File: src/rtl/pipe_stage_chain_if.sv
// Handshake bundle for pipe_stage_chain: upstream valid/ready/data,
// downstream valid/ready/data, a squash strobe and the occupancy count.
interface pipe_stage_chain_if #(
   parameter int unsigned WIDTH = 32,
   parameter int unsigned DEPTH = 2
);
   localparam int unsigned CW = $clog2(DEPTH + 1);

   logic             in_valid;
   logic             in_ready;
   logic [WIDTH-1:0] in_data;
   logic             out_valid;
   logic             out_ready;
   logic [WIDTH-1:0] out_data;
   logic             flush;
   logic [CW-1:0]    count;

   // Producer/consumer side: offers input, accepts output, may squash.
   modport master (
      output in_valid, in_data, out_ready, flush,
      input  in_ready, out_valid, out_data, count
   );

   // The chain itself.
   modport slave (
      input  in_valid, in_data, out_ready, flush,
      output in_ready, out_valid, out_data, count
   );
endinterface

File: src/rtl/pipe_stage_chain.sv
// Elastic pipeline register chain: DEPTH valid/ready stages carrying WIDTH-bit
// words, with bubble collapse, synchronous flush and a registered occupancy
// count. Stage 0 faces the producer, stage DEPTH-1 drives out_data.
module pipe_stage_chain #(
   parameter int unsigned      WIDTH      = 32,
   parameter int unsigned      DEPTH      = 2,
   parameter logic [WIDTH-1:0] RESET_DATA = '0
) (
   input logic              clk,
   input logic              rst,
   pipe_stage_chain_if.slave bus
);
   localparam int unsigned CW = $clog2(DEPTH + 1);

   logic [DEPTH-1:0] v;
   logic [WIDTH-1:0] d     [DEPTH];
   logic [DEPTH:0]   r;
   logic [DEPTH-1:0] inc_v;
   logic [WIDTH-1:0] inc_d [DEPTH];
   logic [CW-1:0]    count_q;
   logic             in_fire;
   logic             out_fire;

   // Ready ripples back from the consumer; an empty stage is always ready,
   // which is what lets bubbles collapse while the output is stalled.
   always_comb begin
      // NOTE: default assigned first so no path leaves r unassigned (no latch).
      r        = '0;
      r[DEPTH] = bus.out_ready;
      for (int k = int'(DEPTH) - 1; k >= 0; k--) begin
         r[k] = ~v[k] | r[k+1];
      end
   end

   // Handshake outputs are masked by flush and reset; out_data is raw.
   assign bus.in_ready  = r[0] & ~bus.flush & ~rst;
   assign bus.out_valid = v[DEPTH-1] & ~bus.flush & ~rst;
   assign bus.out_data  = d[DEPTH-1];
   assign bus.count     = count_q;

   assign in_fire  = bus.in_valid & bus.in_ready;
   assign out_fire = bus.out_valid & bus.out_ready;

   // What each stage would load: the producer for stage 0, the upstream stage otherwise.
   always_comb begin
      inc_v[0] = in_fire;
      inc_d[0] = bus.in_data;
      for (int k = 1; k < int'(DEPTH); k++) begin
         inc_v[k] = v[k-1];
         inc_d[k] = d[k-1];
      end
   end

   // Stage registers and occupancy count; reset beats flush beats transfers.
   always_ff @(posedge clk) begin
      if (rst) begin
         v       <= '0;
         count_q <= '0;
         // NOTE: data registers are reset too, since out_data is visible even when invalid.
         for (int k = 0; k < int'(DEPTH); k++) begin
            d[k] <= RESET_DATA;
         end
      end else if (bus.flush) begin
         v       <= '0;
         count_q <= '0;
      end else begin
         for (int k = 0; k < int'(DEPTH); k++) begin
            if (r[k]) begin
               // NOTE: non-blocking, so each stage loads its neighbour's pre-edge value.
               v[k] <= inc_v[k];
               if (inc_v[k]) begin
                  d[k] <= inc_d[k];
               end
            end
         end
         count_q <= count_q + CW'(in_fire) - CW'(out_fire);
      end
   end
endmodule

File: src/flat_wrapper.sv
// flat-port wrapper written by rule: the top's interface ports become plain ports
module pipe_stage_chain_flat 
#(
   parameter int unsigned      WIDTH      = 32,
   parameter int unsigned      DEPTH      = 2,
   parameter logic [WIDTH-1:0] RESET_DATA = '0
)
  (clk, rst, bus_in_valid, bus_in_data, bus_out_ready, bus_flush, bus_in_ready, bus_out_valid, bus_out_data, bus_count);
  pipe_stage_chain_if #(.WIDTH(WIDTH), .DEPTH(DEPTH)) bus_i ();
  input logic clk;
  input logic rst;
  input wire logic [$bits(bus_i.in_valid)-1:0] bus_in_valid;
  input wire logic [$bits(bus_i.in_data)-1:0] bus_in_data;
  input wire logic [$bits(bus_i.out_ready)-1:0] bus_out_ready;
  input wire logic [$bits(bus_i.flush)-1:0] bus_flush;
  output wire logic [$bits(bus_i.in_ready)-1:0] bus_in_ready;
  output wire logic [$bits(bus_i.out_valid)-1:0] bus_out_valid;
  output wire logic [$bits(bus_i.out_data)-1:0] bus_out_data;
  output wire logic [$bits(bus_i.count)-1:0] bus_count;
  assign bus_i.in_valid = bus_in_valid;
  assign bus_i.in_data = bus_in_data;
  assign bus_i.out_ready = bus_out_ready;
  assign bus_i.flush = bus_flush;
  assign bus_in_ready = bus_i.in_ready;
  assign bus_out_valid = bus_i.out_valid;
  assign bus_out_data = bus_i.out_data;
  assign bus_count = bus_i.count;
  pipe_stage_chain #(.WIDTH(WIDTH), .DEPTH(DEPTH), .RESET_DATA(RESET_DATA)) u_core (.clk(clk), .rst(rst), .bus(bus_i));
endmodule
File: config.mk
export PLATFORM = asap7
export DESIGN_NAME = pipe_stage_chain_flat
export DESIGN_NICKNAME = d
export VERILOG_FILES = /design/src/rtl/pipe_stage_chain_if.sv /design/src/rtl/pipe_stage_chain.sv /design/src/flat_wrapper.sv
export SDC_FILE = /design/constraint.sdc
export NUM_CORES = 1
export LEC_CHECK = 0
export BUFFER_PORTS_ARGS = -buffer_cell BUFx4_ASAP7_75t_R
export CAP_MARGIN = 10
export CORE_MARGIN = 1
export CORE_UTILIZATION = 35
export CORNER = TC
export CTS_CLUSTER_DIAMETER = 40
export DETAILED_ROUTE_END_ITERATION = 10
export PLACE_DENSITY = 0.54
export SLEW_MARGIN = 30
export SYNTH_ARGS = -nofsm -noshare
export SYNTH_HDL_FRONTEND = slang
export SYNTH_SLANG_ARGS = --single-unit
File: constraint.sdc
# times in ps, capacitances in fF
create_clock -name clk -period 360 [get_ports clk]
set_input_delay 18 -clock clk [delete_from_list [all_inputs] [get_ports clk]]
set_output_delay 18 -clock clk [all_outputs]
set_load 5 [all_outputs]
== Word level (Yosys, flattened, before mapping) ==
Memory sizes are Yosys's and may differ from the RTL's.
Cells that the tools add are included.
Operators by class
  add/subtract/negate cells: 2
  multiply operators: 0
  divide/modulo/power cells: 0
  $lt $le $gt $ge: 0
  eq/ne operators: 0
  shifts and indexed selects: 0
  mux-type cells: 14
  bitwise gates (word level): 14
  reductions and logical operators: 1
Operators by type and width (number)
  32-bit 2-to-1 mux: 2
  1-bit 2-to-1 mux: 12
  1-bit bitwise AND: 6
  1-bit inverter: 4
  1-bit bitwise OR: 4
  2-bit by 1-bit adder with 2-bit output: 1
  2-bit OR reduction: 1
  2-bit by 1-bit subtractor with 2-bit output: 1
Word-level totals
  register bits after elaboration: 4
  bits in latches: 0
  RAM bits: 64
  ROM bits: 0
  input port bits: 37
  output and inout bits: 36
  word-level logic and storage cells: 35
  memories: 1
Memory list
  u_core.d: words 2, width 32, rd ports 2, clocked after Yosys merged registers in 0, wr ports 2, RTL line pipe_stage_chain.sv:16  | logic [WIDTH-1:0] d [DEPTH];

== Longest topological paths before layout ==
Gate-level depths: netlist of the first run.
  depth in word-level cells: 12
  mapped depth: 5
  mapped depth without buffers: 4

== Worst setup path before layout of the first run ==
OpenSTA, ideal clock, no wires.
  path type: register to register
  from: reg u_core.v[1]
  to: reg u_core.count_q[1], in the netlist u_core.bus.count[1]
  setup time: 14.1 ps
  data arrival time: 199.8 ps
  required time: 345.9 ps
  setup slack: 146.1 ps
  cell stages (with the launch flop): 6
  buffers on the path: 1
  period minus slack after synthesis: 213.9 ps
  cells stage by stage: DFFHQNx1 > OR3x1 > AND3x1 > BUFx6f > AND5x1 > OR3x2
Between the ends
  word-level cells in the longest chain between the ends: 8
  elaborated cells on any way between the ends: 11
  those cells by class: 2 x add/sub; 9 x bitwise
RTL lines
  from (decl): RTL line pipe_stage_chain.sv:15  | logic [DEPTH-1:0] v;
  from (signal, indexed assignment): RTL line pipe_stage_chain.sv:70  | v[k] <= inc_v[k];
  1-bit inverter: RTL line pipe_stage_chain.sv:31  | r[k] = ~v[k] | r[k+1];
  1-bit bitwise OR (2 in series): RTL line pipe_stage_chain.sv:31
  1-bit bitwise AND (2 in series): RTL line pipe_stage_chain.sv:36  | assign bus.in_ready = r[0] & ~bus.flush & ~rst;
  1-bit bitwise AND: RTL line pipe_stage_chain.sv:41  | assign in_fire = bus.in_valid & bus.in_ready;
  2-bit by 1-bit adder with 2-bit output: RTL line pipe_stage_chain.sv:76  | count_q <= count_q + CW'(in_fire) - CW'(out_fire);
  2-bit by 1-bit subtractor with 2-bit output (*): RTL line pipe_stage_chain.sv:76
  to (signal assigned): RTL line pipe_stage_chain.sv:76
  to (decl): RTL line pipe_stage_chain.sv:20  | logic [CW-1:0] count_q;
Mark *: on every way between the ends. The rest lies on a longest branch, timed or not.
A chain may end at the register's enable or synchronous reset.

==> flow_summary.json, run 1 <==
{
  "cp.required_ps": 410,
  "nets": 423,
  "dieArea_um2": 156,
  "io_pins": 73,
  "grt_pass1_vias": 2631,
  "ys_types": 24,
  "crit_arrival_ps": 327,
  "power_frac_seq_pct": 51.9,
  "drt_first_pass_iters": 2,
  "gp_congestion": 0.499,
  "diodes": 0,
  "area_growth_pct": 35.4,
  "cts_tree": "done",
  "hp-class": "primary input to flip-flop",
  "grt_use_total_pct": 5.74,
  "cts.sinks": 68,
  "switching_share_pct": 23.9,
  "synthFlopType": "DFFHQNx1",
  "rsz0062_at_grt": "false",
  "port-buffer-count": 72,
  "cts_setup_buffers": 0,
  "setup.worst_path.start": "u_core.v[1]",
  "hold_ws_ps": 7.33,
  "ys_seq_area_share_pct": 51.4,
  "setup-tns-final_ps": 0,
  "clockBufferDepth": 2,
  "drv_slew": 0,
  "end_kind": "flip-flop",
  "htree_levels": 3,
  "setup_violations": 0,
  "hold_viol": 0,
  "drt_iter0_drc": 31,
  "grt_max_degree": 33,
  "ys_ff_latch": 68,
  "postSynthAreaPerCell_um2": 0.140,
  "wl_m2_um": 255,
  "pwr-share-comb_pct": 10.9,
  "async_flop_share_pct": 0,
  "die_x_um": 12.5,
  "die-height_um": 12.5,
  "internal_power_mw": 0.344,
  "route.m4.wl_um": 64,
  "power_switching_mw": 0.108,
  "status": "finished clean",
  "coreArea_um2": 107,
  "via_per_inst": 5.42,
  "antenna_left": 0,
  "yosysWarnings": 1,
  "start_util_pct": 36.1,
  "rows": 38,
  "critPathMaxFanout": 19,
  "r2r-start": "u_core.v[1]",
  "synth_cells": 275,
  "clock_latency_ps": 63,
  "relSlewSlack_pct": 56.5,
  "cap_violations": 0,
  "cp-start-kind": "flip-flop",
  "fin_skew_ps": 5.59,
  "clockRootBuffer": "BUFx2",
  "synth_nets": 312,
  "clock_power_share_pct": 37.2,
  "drc": 0,
  "m3_length_um": 310,
  "mostFrequentLayoutCells": "BUFx2 (78), BUFx4 (72), INVx1 (70)",
  "grt_first_pass_wirelength_um": 1120,
  "hpwl_um": 463,
  "final_common_cell": "BUFx2",
  "tightest_slew_ps": 139,
  "fmax_ghz": 3.60,
  "wl_per_cell_um": 1.45,
  "synth_area_um2": 38.6,
  "cts_resized": 0,
  "overflow": 0,
  "leakagePower_nw": 49.8,
  "cts-buffers-inserted": 9,
  "min_period_over_period_pct": 77.1,
  "ir_worst_vdd_mv": 2.91,
  "criticalPathCategory": "flip-flop to flip-flop",
  "vias": 2531,
  "post-route-min-period_ps": 278,
  "finalWirelength_um": 679,
  "drive_gt1_share_pct": 51.9,
  "min_from": "rst",
  "power_density_nw_per_um2": 8660,
  "clk_pin_slew_ps": 35
}
==> cells by family (layout without fill, tap and decap cells) <==
group                  count (synthesis)  count (layout)  share of synthesized area [%]
AND/OR/NAND/NOR                       18              18                           4.50
buffers and inverters                116             232                           17.4
flip-flops                            68              68                           51.4
AO/OA/AOI/OAI                         73              73                           26.7
==> state kept, by name (all words and copies together), names as in the netlist <==
signal	cells
u_core.bus.count	2
u_core.d	64
u_core.v	2
==> metal layers <==
layer	track usage, %	share of wire [%]	up-vias
M7	0	0	-
M6	0	0	0
M5	3.22	7.2	0
M4	2.91	9.4	51
M3	10.9	46	119
M2	11.3	38	1274
M1	-	-	1087
==> cells in the mapped netlist (2+ instances only) <==
library cell	instances	area (um^2)
AND3x1	2	0.175
AND5x1	2	0.233
AO21x1	2	0.175
AO22x1	2	0.262
AO22x2	30	4.37
AOI21x1	2	0.233
BUFx2	36	2.62
BUFx3	6	0.525
BUFx4f	3	0.350
DFFHQNx1	68	19.8
INVx1	70	3.06
NAND2x1	3	0.262
NOR2x1	2	0.175
OA21x2	3	0.306
OAI22x1	32	4.67
OR2x2	3	0.262
OR3x1	2	0.175
==> stage by stage <==
step	setup WS [ps]	total power [mW]	utilization, %	instance area, um^2	std cells
2_1_floorplan	146	0.268	-	38.5	275
3_3_place_gp	90.0	0.280	41.9	44.8	380
3_5_place_dp	86.5	0.280	41.9	44.8	380
4_1_cts	83.1	0.454	48.4	51.7	465
5_1_grt	67.9	0.465	48.8	52.2	467
6_report	82.4	0.452	48.8	52.2	467
==> cell type report <==
type	instances	area, um^2
clock inverter	3	0.262
sequential	68	19.8
clock buffer	13	1.62
multi-input combinational	91	12.0
fill	571	54.7
timing repair buffer	146	13.2
tap	76	2.22
inverter	70	3.06
==> power groups by stage <==
stage          Clock [mW]  Sequential (mW)  Combinational [mW]
2_1_floorplan           0            0.244              0.0234
3_3_place_gp            0            0.245              0.0355
3_5_place_dp            0            0.245              0.0357
4_1_cts             0.172            0.234              0.0479
5_1_grt             0.179            0.235              0.0520
6_report            0.168            0.234              0.0495
==> repair_timing <==
| action | 4_1_cts | 5_1_grt |
|---|---|---|
| endpoints found under the hold margin | 35 | 0 |
| setup endpoints to repair | 0 | 0 |
| hold buffers | 69 | 0 |
==> critical path, cell delays in order, from the launching register on <==
cell and delay (ps):
DFFHQNx1 72, OR3x1 32, AND3x1 83, BUFx6f 46, AO22x2 27
==> worst paths after layout <==
path | endpoint | slack [ps] | cells past startpoint
setup / recovery | u_core.d[0][17] | 82 | 4
hold / removal | u_core.bus.count[0] | 7 | 3
setup reg to reg | u_core.d[0][17] | 82 | 4
hold reg to reg | u_core.d[0][49] | 44 | 1
No activity file was read; power rests on OpenSTA's default activity.
==> run 2, diff against run 1 <==
--- a/config.mk
+++ b/config.mk
@@ -12,7 +12,7 @@
 export CORNER = TC
 export CTS_CLUSTER_DIAMETER = 40
 export DETAILED_ROUTE_END_ITERATION = 10
-export PLACE_DENSITY = 0.54
+export PLACE_DENSITY = 0.57
 export SLEW_MARGIN = 30
 export SYNTH_ARGS = -nofsm -noshare
 export SYNTH_HDL_FRONTEND = slang
==> constraint.sdc (replaced) <==
# times in ps, capacitances in fF
create_clock -name clk -period 226 [get_ports clk]
set_input_delay 11.3 -clock clk [delete_from_list [all_inputs] [get_ports clk]]
set_output_delay 11.3 -clock clk [all_outputs]
set_load 5 [all_outputs]
==> run 2 against run 1 <==
Against the previous run:
- sequential cell count is the same
- worst hold slack gained 9.0 ps
- first-iteration DRC count shrank 23%
==> flow_summary.json, run 2 (same netlist as run 1, synthesis figures left out) <==
{
  "status": "finished clean",
  "leakagePower_nw": 54.1,
  "largest_reg_flops": 64,
  "criticalPathCategory": "flip-flop to flip-flop",
  "cp_cell_sequence": "OR3x1, BUFx3, NAND2x2, OA21x2, BUFx6f, AO22x1",
  "largest-register": "u_core.d",
  "fillerInstances": 516,
  "drc": 0,
  "htree_levels": 3,
  "fin_util_pct": 52.1,
  "diodes": 0,
  "dieArea_um2": 156,
  "drt_first_pass_iters": 4,
  "rsz0062_at_grt": "true",
  "cp-start-kind": "flip-flop",
  "min_period_over_period_pct": 98.7,
  "mostFrequentLayoutCells": "BUFx2 (114), INVx1 (70), BUFx4 (70)",
  "drt_iter0_drc": 24,
  "die-height_um": 12.5,
  "relSlewSlack_pct": 81.4,
  "rows": 38,
  "hpwl_um": 474,
  "hp-class": "primary input to flip-flop",
  "overflow": 0,
  "cts-buffers-inserted": 9,
  "antenna_left": 0,
  "coreArea_um2": 107,
  "cts.sinks": 68,
  "nets": 468,
  "vias": 2716,
  "ir_worst_vdd_mv": 5.52,
  "port-buffer-count": 72,
  "end_kind": "flip-flop",
  "die_x_um": 12.5,
  "finalWirelength_um": 708,
  "fmax_ghz": 4.48,
  "start_util_pct": 36.1,
  "drv_slew": 0,
  "fin_skew_ps": 5.69,
  "grt_first_pass_wirelength_um": 1160,
  "area_growth_pct": 44.6,
  "post-route-min-period_ps": 223,
  "gp_congestion": 0.495,
  "cap_violations": 0,
  "finalPower_mw": 0.742,
  "grt_max_degree": 19,
  "critPathMaxFanout": 18,
  "clock_latency_ps": 64,
  "drive_gt1_share_pct": 57.1,
  "clockBufferDepth": 2,
  "cts_tree": "done",
  "grt_use_total_pct": 5.93,
  "hold_viol": 0,
  "io_pins": 73,
  "cp_slowest_cell": "DFFHQNx1",
  "final_common_cell": "BUFx2",
  "wl_per_cell_um": 1.38,
  "grt_pass1_vias": 2685,
  "setup_violations": 0,
  "clockRootBuffer": "BUFx2",
  "crit_arrival_ps": 274,
  "cp.required_ps": 277,
  "tightest_slew_ps": 59.6,
  "via_per_inst": 5.30,
  "slowest_delay_ps": 59,
  "hold_ws_ps": 16.3,
  "power_density_nw_per_um2": 13300,
  "clk_pin_slew_ps": 35
}
==> run 2: cell types whose count changed in the layout (fill, tap and decap cells not counted), moves of 2 or more <==
cell and change:
BUFx2 +36, BUFx6f +6, BUFx4 -2, BUFx3 +7
==> run 2: power breakdown <==
group          total (mW)  internal [mW]  switching [mW]
clock network       0.276          0.145           0.131
logic              0.0923         0.0565          0.0358
registers           0.373          0.366         0.00718
total               0.742          0.568           0.174
==> run 2: critical path: cells and delay by family (launching register included) <==
family / cells / cell delay (ps)
and+or+nand+nor: 2 / 48
AOI/OAI and AO/OA: 2 / 51
buffers and inverters: 2 / 50
DFF: 1 / 59
==> run 2: path summary, 6_finish.rpt <==
kind,to,from,depth (start not counted),slack [ps]
worst min-delay path,u_core.bus.count[0],bus_flush,5,16
worst max register to register,u_core.d[0][0],u_core.v[1],6,3
worst max-delay path,u_core.d[0][0],u_core.v[1],6,3
worst min register to register,u_core.d[0][56],u_core.d[0][24],1,47
==> run 2: layout make-up <==
class	instances	area, um^2	share of cell area [%]
clock inverter	3	0.248	0.445
tap	76	2.22	3.97
multi-input combinational	91	12.1	21.7
sequential	68	19.8	35.6
inverter	70	3.06	5.49
clock buffer	13	1.71	3.06
timing repair buffer	191	16.6	29.8
==> run 2: what timing repair did <==
| action | in CTS | in global routing |
|---|---|---|
| hold buffers | 80 | 25 |
| gates resized for setup | 2 | 3 |
| endpoints found under the setup margin | 2 | 32 |
| pin swaps | 1 | 2 |
| endpoints found under the hold margin | 35 | 25 |
| setup buffers | 2 | 0 |
==> run 2: routing by layer <==
| metal | vias to the layer above | global-route usage, % | share of wire [%] | wire [um] |
|---|---|---|---|---|
| M1 | 1177 | - | - | - |
| M2 | 1372 | 12.3 | 40 | 281 |
| M3 | 114 | 11.1 | 47 | 331 |
| M4 | 53 | 2.57 | 7.2 | 51 |
| M5 | 0 | 3.36 | 6.4 | 45 |
| M6 | 0 | 0 | 0 | 0 |
| M7 | - | 0 | 0 | 0 |
==> run 2: stage by stage <==
| stage | area, um^2 | setup slack [ps] | TNS (ps) | cells |
|---|---|---|---|---|
| after floorplan | 38.5 | 12.1 | 0 | 275 |
| after global placement | 45.8 | 7.21 | 0 | 389 |
| after detailed placement | 45.8 | 5.64 | 0 | 389 |
| after CTS | 53.8 | 0.947 | 0 | 487 |
| after global routing | 55.8 | -4.72 | -56.9 | 512 |
| final | 55.8 | 2.99 | 0 | 512 |
==> run 3, diff against run 2 <==
--- a/config.mk
+++ b/config.mk
@@ -7,12 +7,11 @@
 export LEC_CHECK = 0
 export BUFFER_PORTS_ARGS = -buffer_cell BUFx4_ASAP7_75t_R
 export CAP_MARGIN = 10
-export CORE_MARGIN = 1
-export CORE_UTILIZATION = 35
+export CORE_UTILIZATION = 33
 export CORNER = TC
 export CTS_CLUSTER_DIAMETER = 40
 export DETAILED_ROUTE_END_ITERATION = 10
-export PLACE_DENSITY = 0.57
+export PLACE_DENSITY = 0.54
 export SLEW_MARGIN = 30
 export SYNTH_ARGS = -nofsm -noshare
 export SYNTH_HDL_FRONTEND = slang
==> run 3 against run 2 <==
Against the previous run:
- die area rose by 5.1%
- fmax rose by 0.33%
- global-route usage fell by 0.40 points
- register-to-register slack barely moved
- sequential power barely moved
- sequential share of layout area rose by 1.4 points
- largest power group unchanged
- non-clock buffer count fell by 33
- critical path depth did not move
- combinational power fell by 11%
==> flow_summary.json, run 3 (same netlist as run 1, synthesis figures left out) <==
{
  "status": "finished clean",
  "cap_violations": 0,
  "slowest_delay_ps": 59,
  "crit_buf_inv": 2,
  "largest-register": "u_core.d",
  "grt_use_total_pct": 5.53,
  "nets": 435,
  "clockRootBuffer": "BUFx4",
  "placed_cell_area_um2": 45.9,
  "leakagePower_nw": 52.1,
  "hpwl_um": 485,
  "hp-class": "primary input to flip-flop",
  "vias": 2556,
  "wl_m2_um": 259,
  "ir_worst_vdd_mv": 5.91,
  "min_from": "bus_out_ready",
  "m3_length_um": 305,
  "htree_levels": 3,
  "die-height_um": 12.8,
  "min_to": "u_core.v[1]",
  "r2r-end": "u_core.d[0][0]",
  "largest_reg_flops": 64,
  "grt_pass1_vias": 2740,
  "clk_pin_slew_ps": 23,
  "final_area_um2": 53.6,
  "clockBufferDepth": 2,
  "mostFrequentLayoutCells": "BUFx4 (79), BUFx2 (71), INVx1 (70)",
  "drv_slew": 0,
  "dp_cells": 392,
  "drc": 0,
  "fin_util_pct": 47.4,
  "power_density_nw_per_um2": 14100,
  "area_growth_pct": 39.0,
  "finalPower_mw": 0.757,
  "setup-tns-final_ps": 0,
  "critPathMaxFanout": 19,
  "start_util_pct": 34.1,
  "cp_slowest_cell": "DFFHQNx1",
  "post-route-min-period_ps": 222,
  "clock_latency_ps": 62,
  "rsz0062_at_grt": "true",
  "crit_family": "flip-flops",
  "drt_first_pass_iters": 2,
  "antenna_left": 0,
  "criticalPathCategory": "flip-flop to flip-flop",
  "cp_cell_sequence": "OR3x1, BUFx3, NAND2x2, OA21x2, BUFx6f, AO22x1",
  "grt_max_degree": 23,
  "cts.sinks": 68,
  "dp_slack_ps": 9.44,
  "cp-start-kind": "flip-flop",
  "die_x_um": 12.8,
  "hold_ws_ps": 6.34,
  "r2r_setup_slack_ps": 4,
  "route.m4.wl_um": 63,
  "min_period_over_period_pct": 98.4,
  "fmax_ghz": 4.50,
  "tightest_slew_ps": 62.2,
  "port-buffer-count": 72,
  "rows": 39,
  "crit_arrival_ps": 273,
  "end_kind": "flip-flop",
  "diodes": 0,
  "cts-buffers-inserted": 9,
  "dieArea_um2": 164,
  "overflow": 0,
  "grt_first_pass_wirelength_um": 1150,
  "timing.final.ws_setup_ps": 3.72,
  "reg2reg_depth": 6,
  "r2r-start": "u_core.v[1]",
  "cp.required_ps": 276,
  "via_per_inst": 5.31,
  "wl_per_cell_um": 1.40,
  "final_common_cell": "BUFx4",
  "relSlewSlack_pct": 80.6,
  "cts_tree": "done",
  "drt_iter0_drc": 38,
  "hold_viol": 0,
  "min_path_cells": 4,
  "finalWirelength_um": 673,
  "coreArea_um2": 113,
  "setup_violations": 0,
  "gp_congestion": 0.482,
  "final_cell_count_no_fill": 481,
  "fin_skew_ps": 3.19,
  "io_pins": 73,
  "drive_gt1_share_pct": 53.6
}
-- run 3: metal layers --
| layer | global-route usage [%] | vias to the layer above | share of wire (%) |
|---|---|---|---|
| M1 | - | 1111 | - |
| M5 | 3.01 | 0 | 6.7 |
| M3 | 10.3 | 105 | 45 |
| M2 | 10.9 | 1288 | 38 |
| M6 | 0 | 0 | 0 |
| M4 | 3.18 | 52 | 9.4 |
| M7 | 0 | - | 0 |
-- run 3: final cells by class --
| class | instances | area, um^2 |
|---|---|---|
| Clock buffer | 13 | 1.88 |
| Clock inverter | 3 | 0.262 |
| Fill cell | 583 | 59.6 |
| Inverter | 70 | 3.06 |
| Multi-Input combinational cell | 91 | 12.1 |
| Sequential cell | 68 | 19.8 |
| Tap cell | 78 | 2.27 |
| Timing Repair Buffer | 158 | 14.2 |
-- run 3: worst register-to-register path: stages (launching register included) --
cell and delay [ps]:
DFFHQNx1 59, OR3x1 39, BUFx3 24, NAND2x2 11, OA21x2 25, BUFx6f 26
AO22x1 26
-- run 3: what timing repair did --
action / 4_1_cts / 5_1_grt
pin swaps: 1 / 2
endpoints found under the setup margin: 1 / 34
gates resized for setup: 1 / 5
endpoints found under the hold margin: 35 / 0
setup buffers: 2 / 0
hold buffers: 71 / 0
-- run 3: power by group --
part           total [mW]  switching (mW)  internal [mW]
Clock               0.301           0.134          0.167
Sequential          0.374         0.00720          0.367
Combinational      0.0821          0.0330         0.0491
Total               0.757           0.174          0.583
-- run 3: how the worst max path moves through the flow --
stage / startpoint / to / slack (ps) / depth (start not counted)
3_3_place_gp: u_core.v[1] / u_core.d[0][31] / 11 / 4
5_1_grt: u_core.v[1] / u_core.d[0][0] / -5 / 6
2_1_floorplan: u_core.v[1] / u_core.bus.count[1] / 12 / 5
3_5_place_dp: u_core.v[1] / u_core.d[0][31] / 9 / 4
6_report: u_core.v[1] / u_core.d[0][0] / 4 / 6
4_1_cts: u_core.v[1] / u_core.d[0][12] / 2 / 6
